<file path="config.mk">
export PLATFORM = asap7
export DESIGN_NAME = run_monitor
export DESIGN_NICKNAME = d
export VERILOG_FILES = /design/src/rtl/run_monitor_pkg.sv /design/src/rtl/sat_counter.sv /design/src/rtl/run_monitor.sv
export SDC_FILE = /design/constraint.sdc
export NUM_CORES = 1
export LEC_CHECK = 0
export ABC_AREA = 1
export BUFFER_PORTS_ARGS = -buffer_cell BUFx2_ASAP7_75t_R
export CAP_MARGIN = 10
export CORE_ASPECT_RATIO = 1.25
export CORE_MARGIN = 1.5
export CORE_UTILIZATION = 50
export CORNER = BC
export CTS_CLUSTER_DIAMETER = 50
export DETAILED_ROUTE_END_ITERATION = 8
export GPL_ROUTABILITY_DRIVEN = 0
export GPL_TIMING_DRIVEN = 0
export PLACE_DENSITY = 0.85
export SETUP_SLACK_MARGIN = 2.0
export SYNTH_ARGS = -nofsm -noshare
export SYNTH_HDL_FRONTEND = slang
export SYNTH_SLANG_ARGS = --single-unit
</file>
<file path="constraint.sdc">
# times in ps, capacitances in fF
create_clock -name clk -period 260 [get_ports clk]
set_input_delay 52 -clock clk [delete_from_list [all_inputs] [get_ports clk]]
set_output_delay 52 -clock clk [all_outputs]
set_load 2 [all_outputs]
</file>
<file path="src/rtl/run_monitor_pkg.sv">
// Shared types for the run monitor: FSM states, termination causes and the
// registered result record.
package run_monitor_pkg;

    localparam int unsigned ADDR_W  = 32;
    localparam int unsigned DATA_W  = 32;
    localparam int unsigned CAUSE_W = 3;
    localparam int unsigned EXIT_W  = DATA_W - 1;

    typedef enum logic [1:0] {
        RM_IDLE = 2'd0,
        RM_RUN  = 2'd1,
        RM_DONE = 2'd2
    } rm_state_e;

    typedef enum logic [CAUSE_W-1:0] {
        CAUSE_NONE    = 3'd0,
        CAUSE_ECALL   = 3'd1,
        CAUSE_EBREAK  = 3'd2,
        CAUSE_TOHOST  = 3'd3,
        CAUSE_TIMEOUT = 3'd4
    } rm_cause_e;

    typedef struct packed {
        logic              done;
        logic              pass;
        rm_cause_e         cause;
        logic [EXIT_W-1:0] exit_code;
    } rm_result_t;

    localparam rm_result_t RESULT_RST = '{
        done:      1'b0,
        pass:      1'b0,
        cause:     CAUSE_NONE,
        exit_code: '0
    };

    // A store only ends the run when it hits the exit register with bit 0 set.
    function automatic logic tohost_hit(
        input logic              mem_write,
        input logic [ADDR_W-1:0] adr,
        input logic [DATA_W-1:0] data,
        input logic [ADDR_W-1:0] tohost_addr
    );
        return mem_write && (adr == tohost_addr) && data[0];
    endfunction

endpackage

</file>
<file path="src/rtl/sat_counter.sv">
// Up-counter that sticks at all-ones instead of wrapping.
module sat_counter
    import run_monitor_pkg::*;
#(
    parameter int unsigned W = 32
) (
    input  logic         clk,
    input  logic         reset,
    input  logic         inc,
    output logic [W-1:0] count
);

    logic [W-1:0] count_q;
    logic [W-1:0] count_d;

    always_comb begin
        count_d = count_q;
        if (inc && (count_q != {W{1'b1}})) begin
            count_d = count_q + W'(1);
        end
    end

    always_ff @(posedge clk or posedge reset) begin
        if (reset) begin
            count_q <= '0;
        end else begin
            count_q <= count_d;
        end
    end

    assign count = count_q;

endmodule

</file>
<file path="src/rtl/run_monitor.sv">
// Watches a core for the end of a test run (tohost store, EBREAK, ECALL or
// watchdog) and latches a sticky, registered verdict plus run statistics.
module run_monitor
    import run_monitor_pkg::*;
#(
    parameter int unsigned CNT_W          = 32,
    parameter int unsigned TIMEOUT_CYCLES = 100000,
    parameter logic [31:0] TOHOST_ADDR    = 32'h0000_1000
) (
    input  logic              clk,
    input  logic              reset,
    input  logic              en,
    input  logic              Ecall,
    input  logic              Ebreak,
    input  logic              MemWrite,
    input  logic [31:0]       DataAdr,
    input  logic [31:0]       WriteData,
    output logic              done,
    output logic              pass,
    output logic [2:0]        cause,
    output logic [30:0]       exit_code,
    output logic [CNT_W-1:0]  cycle_count,
    output logic [CNT_W-1:0]  store_count
);

    // Compare in 64 bits so a watchdog limit wider than CNT_W never aliases.
    localparam logic [63:0] TIMEOUT_LAST = 64'(TIMEOUT_CYCLES) - 64'd1;
    localparam bit          TIMEOUT_EN   = (TIMEOUT_CYCLES != 0);

    rm_state_e  state_q;
    rm_state_e  state_d;
    rm_result_t res_q;
    rm_result_t res_d;

    logic              running;
    logic              ev_tohost;
    logic              ev_timeout;
    logic [EXIT_W-1:0] store_code;

    assign running    = (state_q == RM_RUN);
    assign ev_tohost  = tohost_hit(MemWrite, DataAdr, WriteData, TOHOST_ADDR);
    assign ev_timeout = TIMEOUT_EN && (64'(cycle_count) == TIMEOUT_LAST);
    assign store_code = WriteData[DATA_W-1:1];

    always_comb begin
        state_d = state_q;
        res_d   = res_q;
        case (state_q)
            RM_IDLE: begin
                if (en) begin
                    state_d = RM_RUN;
                end
            end
            RM_RUN: begin
                // Priority chain: only the highest-ranked event is recorded.
                if (ev_tohost) begin
                    state_d         = RM_DONE;
                    res_d.done      = 1'b1;
                    res_d.cause     = CAUSE_TOHOST;
                    res_d.exit_code = store_code;
                    res_d.pass      = (store_code == '0);
                end else if (Ebreak) begin
                    state_d         = RM_DONE;
                    res_d.done      = 1'b1;
                    res_d.cause     = CAUSE_EBREAK;
                    res_d.exit_code = '0;
                    res_d.pass      = 1'b0;
                end else if (Ecall) begin
                    state_d         = RM_DONE;
                    res_d.done      = 1'b1;
                    res_d.cause     = CAUSE_ECALL;
                    res_d.exit_code = '0;
                    res_d.pass      = 1'b1;
                end else if (ev_timeout) begin
                    state_d         = RM_DONE;
                    res_d.done      = 1'b1;
                    res_d.cause     = CAUSE_TIMEOUT;
                    res_d.exit_code = '0;
                    res_d.pass      = 1'b0;
                end
            end
            RM_DONE: begin
                state_d = RM_DONE;
            end
            default: begin
                state_d = RM_IDLE;
            end
        endcase
    end

    always_ff @(posedge clk or posedge reset) begin
        if (reset) begin
            state_q <= RM_IDLE;
            res_q   <= RESULT_RST;
        end else begin
            state_q <= state_d;
            res_q   <= res_d;
        end
    end

    // Both counters advance on the terminating edge too, then freeze in DONE.
    sat_counter #(.W(CNT_W)) u_cycle_cnt (
        .clk   (clk),
        .reset (reset),
        .inc   (running),
        .count (cycle_count)
    );

    sat_counter #(.W(CNT_W)) u_store_cnt (
        .clk   (clk),
        .reset (reset),
        .inc   (running && MemWrite),
        .count (store_count)
    );

    assign done      = res_q.done;
    assign pass      = res_q.pass;
    assign cause     = res_q.cause;
    assign exit_code = res_q.exit_code;

endmodule

</file>
### Yosys cells after proc, flatten, opt, wreduce, memory -nomap -nowiden

Cells that the tools add are included.

| operators by class | value |
|---|---|
| $lt $le $gt $ge | 0 |
| reduce and logical (&&, ||, !) cells | 10 |
| shift operators | 0 |
| div/mod/pow operators | 0 |
| bitwise logic cells | 0 |
| multiplexer cells | 10 |
| add/subtract/negate cells | 2 |
| $mul | 0 |
| equal/unequal tests | 8 |

Operators by type and width:

| operator | number |
|---|---|
| 36-bit two-way mux | 4 |
| 32-bit by 1-bit adder with 32-bit output (second input constant) | 2 |
| 32-bit inequality test (second input constant) | 2 |
| 32-bit by 13-bit equality test with 1-bit output (second input constant) | 1 |
| 32-bit by 17-bit equality test with 1-bit output (second input constant) | 1 |
| 31-bit logical NOT | 1 |
| 2-bit two-way mux | 5 |
| 2-bit case mux with 3 select lines | 1 |
| 1-bit logical AND | 5 |
| 5-bit by 3-bit inequality test with 1-bit output (second input constant) | 1 |
| 2-bit AND reduction | 2 |
| 4-bit nonzero test | 1 |
| 2-bit by 1-bit equality test with 1-bit output (second input constant) | 1 |
| 2-bit equality test (second input constant) | 1 |
| 2-bit logical NOT | 1 |
| 2-bit inequality test (second input constant) | 1 |

| word-level totals | value |
|---|---|
| input bits | 70 |
| bits in latches | 0 |
| memory bits (writable) | 0 |
| logic and storage cells | 37 |
| bits in read-only memories | 0 |
| memories kept | 0 |
| register bits | 102 |

### Depth between registers and ports, before layout

Gate-level depths: netlist of run 1.

| logic depth | value |
|---|---|
| word-level depth | 6 |
| mapped depth | 10 |
| depth with buffers taken out | 10 |

### Cells and area by module

From an unflattened synthesis of run 1, not the netlist that was laid out.

| second synthesis, totals | value |
|---|---|
| cells, all modules | 962 |
| area, all modules | 118.040 um^2 |

By module, submodules not included:

| module | instances | cells an instance | sequential area each (um^2) | area an instance (um^2) |
|---|---|---|---|---|
| sat_counter | 2 | 306 | 12.131 | 38.520 |
| run_monitor | 1 | 350 | 14.405 | 40.999 |

### Worst setup path before layout of run 1

Ideal clock, no wire load.

| timing path | value |
|---|---|
| kind | register -> register |
| start | reg u_cycle_cnt.count_q[0], in the netlist u_cycle_cnt.count[0] |
| end | reg u_cycle_cnt.count_q[22], in the netlist u_cycle_cnt.count[22] |
| path buffers | 0 |
| library setup time | 14.7 ps |
| slack | 28.2 ps |
| data arrival time | 217.1 ps |
| cell stages (with the launch flop) | 9 |
| clock period less this slack | 231.8 ps |
| cell sequence | DFFASRHQNx1 -> NOR2x2 -> NAND2x2 -> NOR2x1 -> NAND2x1 -> NOR2x1 -> OAI21x1 -> NOR2x1 -> XOR2x2 |

| between the ends | value |
|---|---|
| longest elaborated chain between the ends | 2 |

RTL lines:

| element | RTL line | RTL |
|---|---|---|
| from (decl) | sat_counter.sv:13 | `logic [W-1:0] count_q;` |
| from (signal assigned) | sat_counter.sv:27 | `count_q <= count_d;` |
| branches (longest 2 deep; another with 32-bit by 1-bit adder with 32-bit output) | -- |  |

Parallel ways; which one is timed is not known.
A chain may end at the register's enable or synchronous reset.

### Final worst setup path of run 1

| timing path | value |
|---|---|
| start | reg u_cycle_cnt.count_q[3], in the netlist u_cycle_cnt.count[3] |
| end | reg u_cycle_cnt.count_q[22], in the netlist u_cycle_cnt.count[22] |

The elaborated chain is that of the path after synthesis.

==> flow_metrics.py, run 1 <==
metrics = {
    "run_status": {
        "status": "complete, no violations",
    },
    "routing": {
        "wl_m4_microns": 168,
        "drt-initial-drc-count": 96,
        "post_drt_wl_per_cell_microns": 1.82,
        "route.layer.m2.wl_microns": 660,
        "route.vias.total": 7090,
        "detailroute.wirelength.m3_microns": 1120,
        "routed_via_density": 6.11,
        "route.antenna.remaining_nets": 0,
        "firstDrtPassIters": 3,
        "remaining_drc_errors": 0,
        "detailed_route_wl_microns": 2110,
    },
    "critical_path": {
        "critical_path.max_fanout": 5,
        "slowest_cell_on_crit_path": "DFFASRHQNx1",
        "worst-path-buf-inv": 0,
        "worstPathCellList": "NOR2x1 -> NAND2x1 -> NOR2x1 -> NAND2x1 -> NOR2x1 -> OAI21x1 -> NOR2x1 -> XOR2x2",
        "worst_r2r_startpoint": "u_cycle_cnt.count[3]$_DFFE_PP0P_",
        "worst_setup_startpoint": "u_cycle_cnt.count[3]$_DFFE_PP0P_",
        "worst_r2r_path_depth": 8,
        "path_common_cell": "NOR2x1",
        "crit_path_end_kind": "flip-flop",
        "cp-start-kind": "flip-flop",
        "critical_path.top_delay_family": "simple AND/OR/NAND/NOR gates",
        "worstPathRequired_ps": 298,
        "crit_path_category": "flip-flop to flip-flop",
        "path_depth": 8,
        "crit_path_max_incr_delay_ps": 60,
        "arrival_ps": 288,
    },
    "clock_network": {
        "clkLatencyLatePin_ps": 52,
        "cts_repair_resize_count": 0,
        "clkTransAtPathRegs_ps": 26,
        "htree_levels": 3,
        "tritoncts_sinks": 102,
        "tritoncts": "done",
        "numCtsBuffers": 9,
        "cts_root_buffer": "BUFx4",
        "clk_path_buf_depth": 2,
    },
    "worst_hold_path": {
        "worst_hold_stages": 3,
        "holdCritStartpoint": "WriteData[8]",
        "timing.hold.worst.class": "input pin to flip-flop",
    },
    "power_and_ir_drop": {
        "power_density_nw_per_um2": 6320,
        "internal_power_uw": 492,
        "leakagePower_nw": 67.1,
        "total_power_uw": 765,
        "seq_power_share": 0.467,
        "netSwitchingFraction": 0.357,
        "vdd_drop_max_mv": 2.89,
        "comb_power_share": 0.101,
        "power_switching_uw": 273,
        "clock_power_share": 0.432,
    },
    "yosys": {
        "postSynth.asyncResetShare": 1.00,
        "synthCells": 749,
        "synthFlopType": "DFFASRHQNx1",
        "yosysUniqueCellTypes": 28,
        "postSynthAreaPerCell_sq_um": 0.130,
        "number_of_synthesized_register_bits": 102,
        "yosysSeqAreaShare": 0.396,
        "post_synth_instance_area_sq_um": 97.7,
        "ys_warn_count": 1,
    },
    "sta": {
        "setup_ws_ps": 9.77,
        "timing.clock.skew_ps": 4.36,
        "max_slew_violation_total_from_the_final_report": 0,
        "rsz0062_at_grt": "false",
        "relative_slew_slack": 0.603,
        "finalSetupViolations": 0,
        "period_share": 0.962,
        "pin_slew_with_the_least_headroom_to_its_limit_ps": 127,
        "hold-worst-slack_ps": 20.3,
        "min_period_ps": 250,
        "fmax_achieved_mhz": 4000,
        "hold_violation_total_from_the_final_report": 0,
    },
    "global_routing": {
        "global_route.usage.total": 0.0891,
        "maximum_number_of_pins_on_one_net_before_global_route_repair": 38,
        "number_of_global_route_vias_before_repair": 6802,
        "grt_pass1_wl_microns": 3340,
        "globalRoute.totalOverflow": 0,
    },
    "final_layout": {
        "finish.net_count": 1111,
        "layout.area.seq_sq_um": 38.7,
        "insertedDiodeCount": 0,
        "area_delta_synth_final_pct": 23.9,
        "layout-drive-gt1-share": 0.292,
        "fin_util": 0.630,
        "fill_cell_count": 1076,
        "post_route_standard_cell_area_excluding_fillers_sq_um": 121,
        "multi_input_comb_area_sq_um": 51.2,
    },
    "placement": {
        "place.detailed.hpwl_microns": 1750,
        "placement.cell_area_sq_um": 118,
        "detailedPlace.worstSlack_ps": 7.81,
        "io_buffers": 169,
    },
    "floorplan": {
        "die_outline_height_microns": 18.6,
        "start_util": 0.509,
        "design.die.area_sq_um": 289,
        "placeableCoreArea_sq_um": 192,
        "floorplan.die.width_microns": 15.5,
        "rows": 57,
        "boundaryPins": 170,
    },
    "run": {
        "cap_viol_max_count": 0,
    },
}
==> power groups by stage <==
stage	clock network (mW)	logic [mW]	registers, mW
2_1_floorplan	0	0.0383	0.371
3_3_place_gp	0	0.0713	0.372
3_5_place_dp	0	0.0766	0.370
4_1_cts	0.338	0.0767	0.357
5_1_grt	0.354	0.0816	0.357
6_report	0.331	0.0769	0.357
==> logic make-up after synthesis <==
logic type | Yosys count | share of synthesized area
compound gates | 91 | 0.0960
simple gates | 361 | 0.363
other cells | 1 | 0.000448
buf+inv | 154 | 0.0792
xor+xnor | 40 | 0.0660
flops | 102 | 0.396
==> cells in the final DEF (no fill, tap or decap) <==
master | netlist | routed
BUFx2 | 9 | 178
INVx1 | 132 | 131
NOR2x1 | 118 | 118
NAND2x1 | 104 | 104
DFFASRHQNx1 | 102 | 102
TIEHIx1 | 1 | 102
AND3x1 | 57 | 57
AO21x1 | 40 | 40
XOR2x2 | 38 | 38
OAI21x1 | 26 | 26
NAND3x1 | 23 | 23
AND2x2 | 22 | 22
AOI21x1 | 18 | 18
BUFx3 | 3 | 12
NOR3x1 | 10 | 10
NOR2x2 | 9 | 9
BUFx4 | 0 | 9
NAND2x2 | 7 | 7
AND4x1 | 7 | 7
BUFx6f | 5 | 5
OA21x2 | 5 | 5
INVx2 | 3 | 4
INVx3 | 2 | 4
INVx5 | 0 | 4
XOR2x1 | 2 | 2
OA211x2 | 2 | 2
BUFx16f | 0 | 2
NOR3x2 | 1 | 1
OR2x2 | 1 | 1
NAND3x2 | 1 | 1
OR3x1 | 1 | 1
CKINVDCx6p67 | 0 | 1
==> tightest hold or removal path: stages <==
cell	delay [ps]
BUFx2	12
AND3x1	11
AO21x1	12
==> routing by layer <==
metal	share of wire	up-vias	track usage
M5	0.077	0	0.0422
M1	-	2771	-
M4	0.079	139	0.0192
M6	0	0	0
M3	0.53	400	0.199
M7	0	-	0
M2	0.31	3780	0.172
==> sequential cells by signal, summed over array words and instances, names as in the netlist <==
register / flops
u_store_cnt.count: 32
u_cycle_cnt.count: 32
done: 1
cause: 3
exit_code: 31
pass: 1
state_q: 2
==> what timing repair did <==
| item | in CTS | in global routing |
|---|---|---|
| setup buffers | 0 | 9 |
| setup endpoints to repair | 0 | 2 |
| hold buffers | 0 | 0 |
==> Yosys cell counts, drive strengths merged, types with 17 or more instances <==
cell type / count / share of area
AO21: 40 / 0.036
OAI21: 26 / 0.031
AOI21: 18 / 0.021
NAND2: 111 / 0.10
BUF: 17 / 0.017
XOR2: 40 / 0.066
INV: 137 / 0.062
NOR2: 127 / 0.12
AND2: 22 / 0.020
NAND3: 24 / 0.041
DFFASRHQN: 102 / 0.40
AND3: 57 / 0.051
==> per-stage QoR <==
stage | setup TNS [ps] | std cells
CTS | 0 | 1151
floorplan | 0 | 850
detailed placement | 0 | 1135
finish | 0 | 1160
global placement | -3854 | 1133
global route | 0 | 1160
==> layout make-up <==
| type | count | area share |
|---|---|---|
| multi-input cells | 492 | 0.423 |
| flip-flops and latches | 102 | 0.319 |
| repair buffers | 180 | 0.114 |
| inverters | 137 | 0.0505 |
| tie cells | 102 | 0.0369 |
| well taps | 114 | 0.0275 |
| plain buffers | 17 | 0.0136 |
| clock buffers | 9 | 0.00759 |
| clock inverters | 7 | 0.00747 |
==> final timing paths <==
kind / end / slack (ps)
setup / recovery: u_cycle_cnt.count[22]$_DFFE_PP0P_ / 10
hold reg to reg: done$_DFFE_PP0P_ / 38
setup reg to reg: u_cycle_cnt.count[22]$_DFFE_PP0P_ / 10
hold / removal: exit_code[7]$_DFFE_PP0P_ / 20
max in group asynchronous: u_cycle_cnt.count[3]$_DFFE_PP0P_ / 158
min in group asynchronous: exit_code[8]$_DFFE_PP0P_ / 25
Note: power is estimated with default switching activity, not from simulation.
==> run 2: changes to the inputs <==
- BUFFER_PORTS_ARGS: -buffer_cell BUFx2_ASAP7_75t_R -> default
- DONT_BUFFER_PORTS: default -> 1
- PLACE_DENSITY: 0.85 -> 0.78
==> run 2 against run 1 <==
Wire length shrank 1.7%. Setup slack gained 0.20 ps. Register-to-register slack is essentially flat. Sequential power is essentially flat. Critical path type unchanged. Global-route usage shrank 0.27 points. Count of clock-buffer cells in the layout grew 1. Combinational power shrank 39%. Utilization shrank 6.2 points. Via count shrank 9.8%. Critical path depth is the same. First-iteration DRC count grew 44%.
==> flow_metrics.py, run 2 (same netlist as run 1, synthesis figures left out) <==
metrics = {
    "run_status": {
        "status": "complete, no violations",
    },
    "clock_network": {
        "numCtsBuffers": 9,
        "cts_repair_resize_count": 0,
        "cts_root_buffer": "BUFx4",
        "clkTransAtPathRegs_ps": 24,
        "tritoncts": "done",
        "tritoncts_sinks": 102,
        "clkLatencyLatePin_ps": 53,
        "htree_levels": 3,
        "clk_path_buf_depth": 2,
    },
    "floorplan": {
        "floorplan.die.width_microns": 15.5,
        "placeableCoreArea_sq_um": 192,
        "die_outline_height_microns": 18.6,
        "boundaryPins": 170,
        "rows": 57,
        "start_util": 0.509,
        "design.die.area_sq_um": 289,
    },
    "routing": {
        "detailed_route_wl_microns": 2080,
        "drt-initial-drc-count": 138,
        "firstDrtPassIters": 4,
        "remaining_drc_errors": 0,
        "route.antenna.remaining_nets": 0,
        "routed_via_density": 6.46,
        "route.layer.m2.wl_microns": 648,
        "detailroute.wirelength.m3_microns": 1040,
        "post_drt_wl_per_cell_microns": 2.10,
        "wl_m4_microns": 207,
        "route.vias.total": 6393,
    },
    "critical_path": {
        "crit_path_end_kind": "flip-flop",
        "regToRegSetupSlack_ps": 10,
        "cp-start-kind": "flip-flop",
        "critical_path.max_fanout": 5,
        "worstPathRequired_ps": 298,
        "crit_path_max_incr_delay_ps": 60,
        "path_common_cell": "NOR2x1",
        "arrival_ps": 288,
        "slowest_cell_on_crit_path": "DFFASRHQNx1",
        "crit_path_category": "flip-flop to flip-flop",
        "worstPathCellList": "NOR2x1 -> NAND2x1 -> NOR2x1 -> NAND2x1 -> NOR2x1 -> OAI21x1 -> NOR2x1 -> XOR2x2",
    },
    "sta": {
        "hold-worst-slack_ps": 6.90,
        "pin_slew_with_the_least_headroom_to_its_limit_ps": 121,
        "max_slew_violation_total_from_the_final_report": 0,
        "setup_tns_ps": 0,
        "hold_violation_total_from_the_final_report": 0,
        "finalSetupViolations": 0,
        "min_period_ps": 250,
        "fmax_achieved_mhz": 4000,
        "rsz0062_at_grt": "true",
        "relative_slew_slack": 0.623,
        "timing.clock.skew_ps": 5.16,
        "period_share": 0.962,
    },
    "final_layout": {
        "layout-drive-gt1-share": 0.154,
        "insertedDiodeCount": 0,
        "finish.net_count": 941,
        "mostFrequentLayoutCells": "131 x INVx1, 118 x NOR2x1, 104 x NAND2x1",
        "fill_cell_count": 1045,
        "post_route_standard_cell_area_excluding_fillers_sq_um": 109,
        "area_delta_synth_final_pct": 11.7,
        "fin_util": 0.569,
        "layout_commonest_cell": "INVx1",
    },
    "global_routing": {
        "global_route.usage.total": 0.0864,
        "maximum_number_of_pins_on_one_net_before_global_route_repair": 43,
        "globalRoute.totalOverflow": 0,
        "number_of_global_route_vias_before_repair": 6193,
        "grt_pass1_wl_microns": 3200,
    },
    "placement": {
        "place.detailed.hpwl_microns": 1720,
        "io_buffers": 0,
        "placement.cell_area_sq_um": 106,
    },
    "power_and_ir_drop": {
        "leakagePower_nw": 56.7,
        "power_density_nw_per_um2": 6950,
        "vdd_drop_max_mv": 2.81,
        "total_power_uw": 759,
    },
    "run": {
        "cap_viol_max_count": 0,
    },
    "worst_hold_path": {
        "timing.hold.worst.class": "input pin to flip-flop",
    },
}
==> run 2: cell count changes in the layout (fill, tap and decap cells not counted), sizes merged <==
cell	delta
BUF	-169
CKINVDC	+2
INV	-3
==> run 2: metrics by stage <==
stage | setup WS (ps) | std cells
floorplan | 20.6 | 850
global placement | -34.9 | 964
detailed placement | 9.50 | 966
CTS | 4.29 | 982
global route | 1.65 | 990
finish | 9.97 | 990
==> run 2: layer usage <==
layer / share of wire / track usage
M5: 0.088 / 0.0418
M4: 0.10 / 0.0341
M3: 0.50 / 0.187
M7: 0 / 0
M6: 0 / 0
M2: 0.31 / 0.160
==> run 2: final timing paths <==
path                                             startpoint                                 to  cells after the start
min in group asynchronous                             reset          exit_code[17]$_DFFE_PP0P_                      2
max in group asynchronous                             reset   u_store_cnt.count[7]$_DFFE_PP0P_                      4
max                        u_cycle_cnt.count[3]$_DFFE_PP0P_  u_cycle_cnt.count[22]$_DFFE_PP0P_                      8
max reg2reg                u_cycle_cnt.count[3]$_DFFE_PP0P_  u_cycle_cnt.count[22]$_DFFE_PP0P_                      8
min reg2reg                            cause[2]$_DFFE_PP0P_               cause[2]$_DFFE_PP0P_                      1
min                                           WriteData[24]          exit_code[23]$_DFFE_PP0P_                      2
==> run 2: repair_timing <==
action | in CTS | in global routing
setup buffers | 0 | 7
endpoints found under the setup margin | 0 | 7
endpoints found under the hold margin | 0 | 1
hold buffers | 0 | 1
==> run 2: worst max-delay path: cells and delay by family (launching register included) <==
family / cells / cell delay, ps
AOI/OAI and AO/OA: 1 / 16
xor gates and xnor gates: 1 / 31
DFF: 1 / 60
and+or+nand+nor: 6 / 127
==> run 2: cell type report <==
cell class,count,area (sq um),area share
buffer,17,1.65,0.0151
clock buffer,10,1.15,0.0106
clock inverter,6,1.24,0.0114
inverter,137,6.11,0.0560
multi-input combinational,492,51.2,0.469
sequential,102,38.7,0.354
tap,114,3.32,0.0304
tie,102,4.46,0.0409
timing repair buffer,10,1.33,0.0122
==> run 2: report_power, final <==
group	total, mW	switching (mW)	internal (mW)
clock	0.355	0.226	0.129
sequential	0.357	0.000268	0.357
combinational	0.0467	0.0354	0.0113
==> run 3: changes to the inputs <==
- ABC_AREA: 1 -> default
- HOLD_SLACK_MARGIN: default -> 5.0
==> run 3 against run 2 <==
Cell count fell by 23%. Clock skew shrank 1.3 ps. Synthesized cell count decreased by 36%. Critical path depth fell by 2. Area after synthesis shrank 25%. Final area fell by 18%. Hold slack better by 1.2 ps. Global-route usage up 0.67 points. Utilization is 5.6 points higher.
==> flow_metrics.py, run 3 <==
metrics = {
    "run_status": {
        "status": "complete, no violations",
    },
    "placement": {
        "io_buffers": 0,
        "placed_cells": 678,
        "placement.cell_area_sq_um": 81.2,
        "detailedPlace.worstSlack_ps": -21.3,
        "place.detailed.hpwl_microns": 1390,
    },
    "floorplan": {
        "die_outline_height_microns": 16.5,
        "placeableCoreArea_sq_um": 143,
        "floorplan.die.width_microns": 13.8,
        "start_util": 0.512,
        "rows": 49,
        "boundaryPins": 170,
        "design.die.area_sq_um": 228,
    },
    "yosys": {
        "synthFlopType": "DFFASRHQNx1",
        "synthMostInstantiatedCell": "INVx1",
        "yosysSeqAreaShare": 0.528,
        "post_synth_instance_area_sq_um": 73.2,
        "synthCells": 477,
        "number_of_synthesized_register_bits": 102,
        "postSynthAreaPerCell_sq_um": 0.154,
        "portion_of_synthesized_cell_area_occupied_by_the_leading_cell_type": 0.528,
        "synth.top_cells.by_area": "DFFASRHQNx1 53%, XNOR2x2 8.8%, INVx1 6.5%",
        "yosysTopAreaCell": "DFFASRHQNx1",
        "yosysUniqueCellTypes": 29,
        "postSynth.asyncResetShare": 1.00,
        "ys_warn_count": 1,
        "synth_commonest_cells": "109 x INVx1, 102 x DFFASRHQNx1, 41 x OR4x1",
    },
    "sta": {
        "setup_ws_ps": 6.17,
        "relative_slew_slack": 0.672,
        "hold_violation_total_from_the_final_report": 0,
        "pin_slew_with_the_least_headroom_to_its_limit_ps": 105,
        "fmax_achieved_mhz": 3940,
        "rsz0062_at_grt": "false",
        "finalSetupViolations": 0,
        "hold-worst-slack_ps": 8.05,
        "timing.clock.skew_ps": 3.89,
        "min_period_ps": 254,
        "max_slew_violation_total_from_the_final_report": 0,
        "setup_tns_ps": 0,
        "period_share": 0.976,
    },
    "clock_network": {
        "htree_levels": 3,
        "clkTransAtPathRegs_ps": 22,
        "clkLatencyLatePin_ps": 50,
        "tritoncts": "done",
        "tritoncts_sinks": 102,
        "cts_root_buffer": "BUFx4",
        "clk_path_buf_depth": 2,
        "numCtsBuffers": 9,
    },
    "final_layout": {
        "fill_cell_count": 681,
        "finish.net_count": 733,
        "post_route_standard_cell_area_excluding_fillers_sq_um": 89.3,
        "layoutNonFillerInstCount": 766,
        "fin_util": 0.625,
        "layout_commonest_cell": "INVx1",
        "area_delta_synth_final_pct": 21.9,
        "layout-drive-gt1-share": 0.271,
        "insertedDiodeCount": 0,
        "mostFrequentLayoutCells": "108 x INVx1, 102 x DFFASRHQNx1, 102 x TIEHIx1",
    },
    "critical_path": {
        "worst-path-buf-inv": 0,
        "path_common_cell": "OR5x1",
        "worst_r2r_startpoint": "u_cycle_cnt.count[3]$_DFFE_PP0P_",
        "worstPathRequired_ps": 299,
        "arrival_ps": 293,
        "worstPathCellList": "OR5x1 -> OR3x2 -> OR5x1 -> OR4x2 -> OR3x1 -> XNOR2x2",
        "critical_path.max_fanout": 5,
        "crit_path_max_incr_delay_ps": 45,
        "worst_r2r_path_depth": 6,
        "regToRegSetupSlack_ps": 6,
        "worst_setup_startpoint": "u_cycle_cnt.count[3]$_DFFE_PP0P_",
        "critical_path.top_delay_family": "simple AND/OR/NAND/NOR gates",
        "cp-start-kind": "flip-flop",
        "regToRegEndpoint": "u_cycle_cnt.count[24]$_DFFE_PP0P_",
        "slowest_cell_on_crit_path": "DFFASRHQNx1",
        "crit_path_category": "flip-flop to flip-flop",
        "crit_path_end_kind": "flip-flop",
    },
    "power_and_ir_drop": {
        "comb_power_share": 0.070,
        "netSwitchingFraction": 0.335,
        "power_density_nw_per_um2": 8120,
        "leakagePower_nw": 45.1,
        "power_switching_uw": 242,
        "vdd_drop_max_mv": 4.68,
        "seq_power_share": 0.472,
        "clock_power_share": 0.458,
        "internal_power_uw": 482,
        "total_power_uw": 725,
    },
    "global_routing": {
        "use_m2": 0.176,
        "globalRoute.totalOverflow": 0,
        "number_of_global_route_vias_before_repair": 5074,
        "global_route.usage.total": 0.0931,
        "busiest_layer": "M3",
        "groute.layer.m3.usage": 0.194,
        "grt.m4_usage": 0.0519,
        "grt_pass1_wl_microns": 2700,
        "maximum_number_of_pins_on_one_net_before_global_route_repair": 44,
    },
    "routing": {
        "route.vias.total": 5450,
        "detailed_route_wl_microns": 1780,
        "firstDrtPassIters": 4,
        "post_drt_wl_per_cell_microns": 2.33,
        "remaining_drc_errors": 0,
        "drt-initial-drc-count": 210,
        "route.antenna.remaining_nets": 0,
        "routed_via_density": 7.11,
    },
    "run": {
        "cap_viol_max_count": 0,
    },
    "worst_hold_path": {
        "timing.hold.worst.class": "input pin to async pin",
    },
}
run 3: cell types whose count changed after synthesis, sizes merged, moves of 37 or more:
cell   before  now
NOR2      127    8
NAND2     111    5
XOR2       40    0
OR4         0   41
AO21       40    3
AND3       57    1
XNOR2       0   44
run 3: cell families (layout without fill, tap and decap cells):
logic type                Yosys count  count (layout)  synth area share
and+or+nand+nor                   143             143             0.194
xor gates and xnor gates           44              44            0.0972
other                               1             102          0.000597
DFF                               102             102             0.528
AOI/OAI and AO/OA                  63              63             0.100
buffers and inverters             124             214            0.0802
run 3: final cells by class:
class / instances / area, sq um / area share
multi-input combinational: 250 / 29.1 / 0.326
clock buffer: 10 / 1.15 / 0.0129
tap: 98 / 2.86 / 0.0320
sequential: 102 / 38.7 / 0.433
clock inverter: 6 / 0.525 / 0.00588
buffer: 15 / 1.25 / 0.0140
timing repair buffer: 74 / 6.44 / 0.0722
tie: 102 / 4.46 / 0.0500
inverter: 109 / 4.78 / 0.0536
run 3: worst reg2reg max path, stage by stage (launching register included):
cell	delay [ps]
DFFASRHQNx1	45
OR5x1	39
OR3x2	29
OR5x1	42
OR4x2	39
OR3x1	28
XNOR2x2	22
run 3: power by group through the flow:
stage | sequential [mW] | clock, mW | combinational [mW]
final | 0.342 | 0.332 | 0.0508
after global routing | 0.342 | 0.351 | 0.0540
after CTS | 0.342 | 0.335 | 0.0498
after detailed placement | 0.354 | 0 | 0.0371
after global placement | 0.355 | 0 | 0.0322
after floorplan | 0.355 | 0 | 0.0297
run 3: worst max path at each step:
stage                                              to  cells after the start  slack (ps)
global route        u_store_cnt.count[20]$_DFFE_PP0P_                      7           2
CTS                 u_cycle_cnt.count[24]$_DFFE_PP0P_                      6           3
global placement     u_cycle_cnt.count[2]$_DFFE_PP0P_                      1         -24
finish              u_cycle_cnt.count[24]$_DFFE_PP0P_                      6           6
detailed placement  u_store_cnt.count[11]$_DFFE_PP0P_                      7         -21
floorplan           u_store_cnt.count[19]$_DFFE_PP0P_                      7          -2
run 3: repair_timing:
item                                    CTS  global route
hold buffers                             34             0
pin swaps                                 8             8
hold endpoints to repair                 35             0
setup buffers                            23            15
endpoints found under the setup margin   75            54
resized for setup                         6             5
run 3: layer usage:
metal	vias to the layer above	wire length [microns]
M7	-	0
M6	0	0
M5	0	105
M4	105	281
M3	506	887
M2	2931	506
M1	1908	-
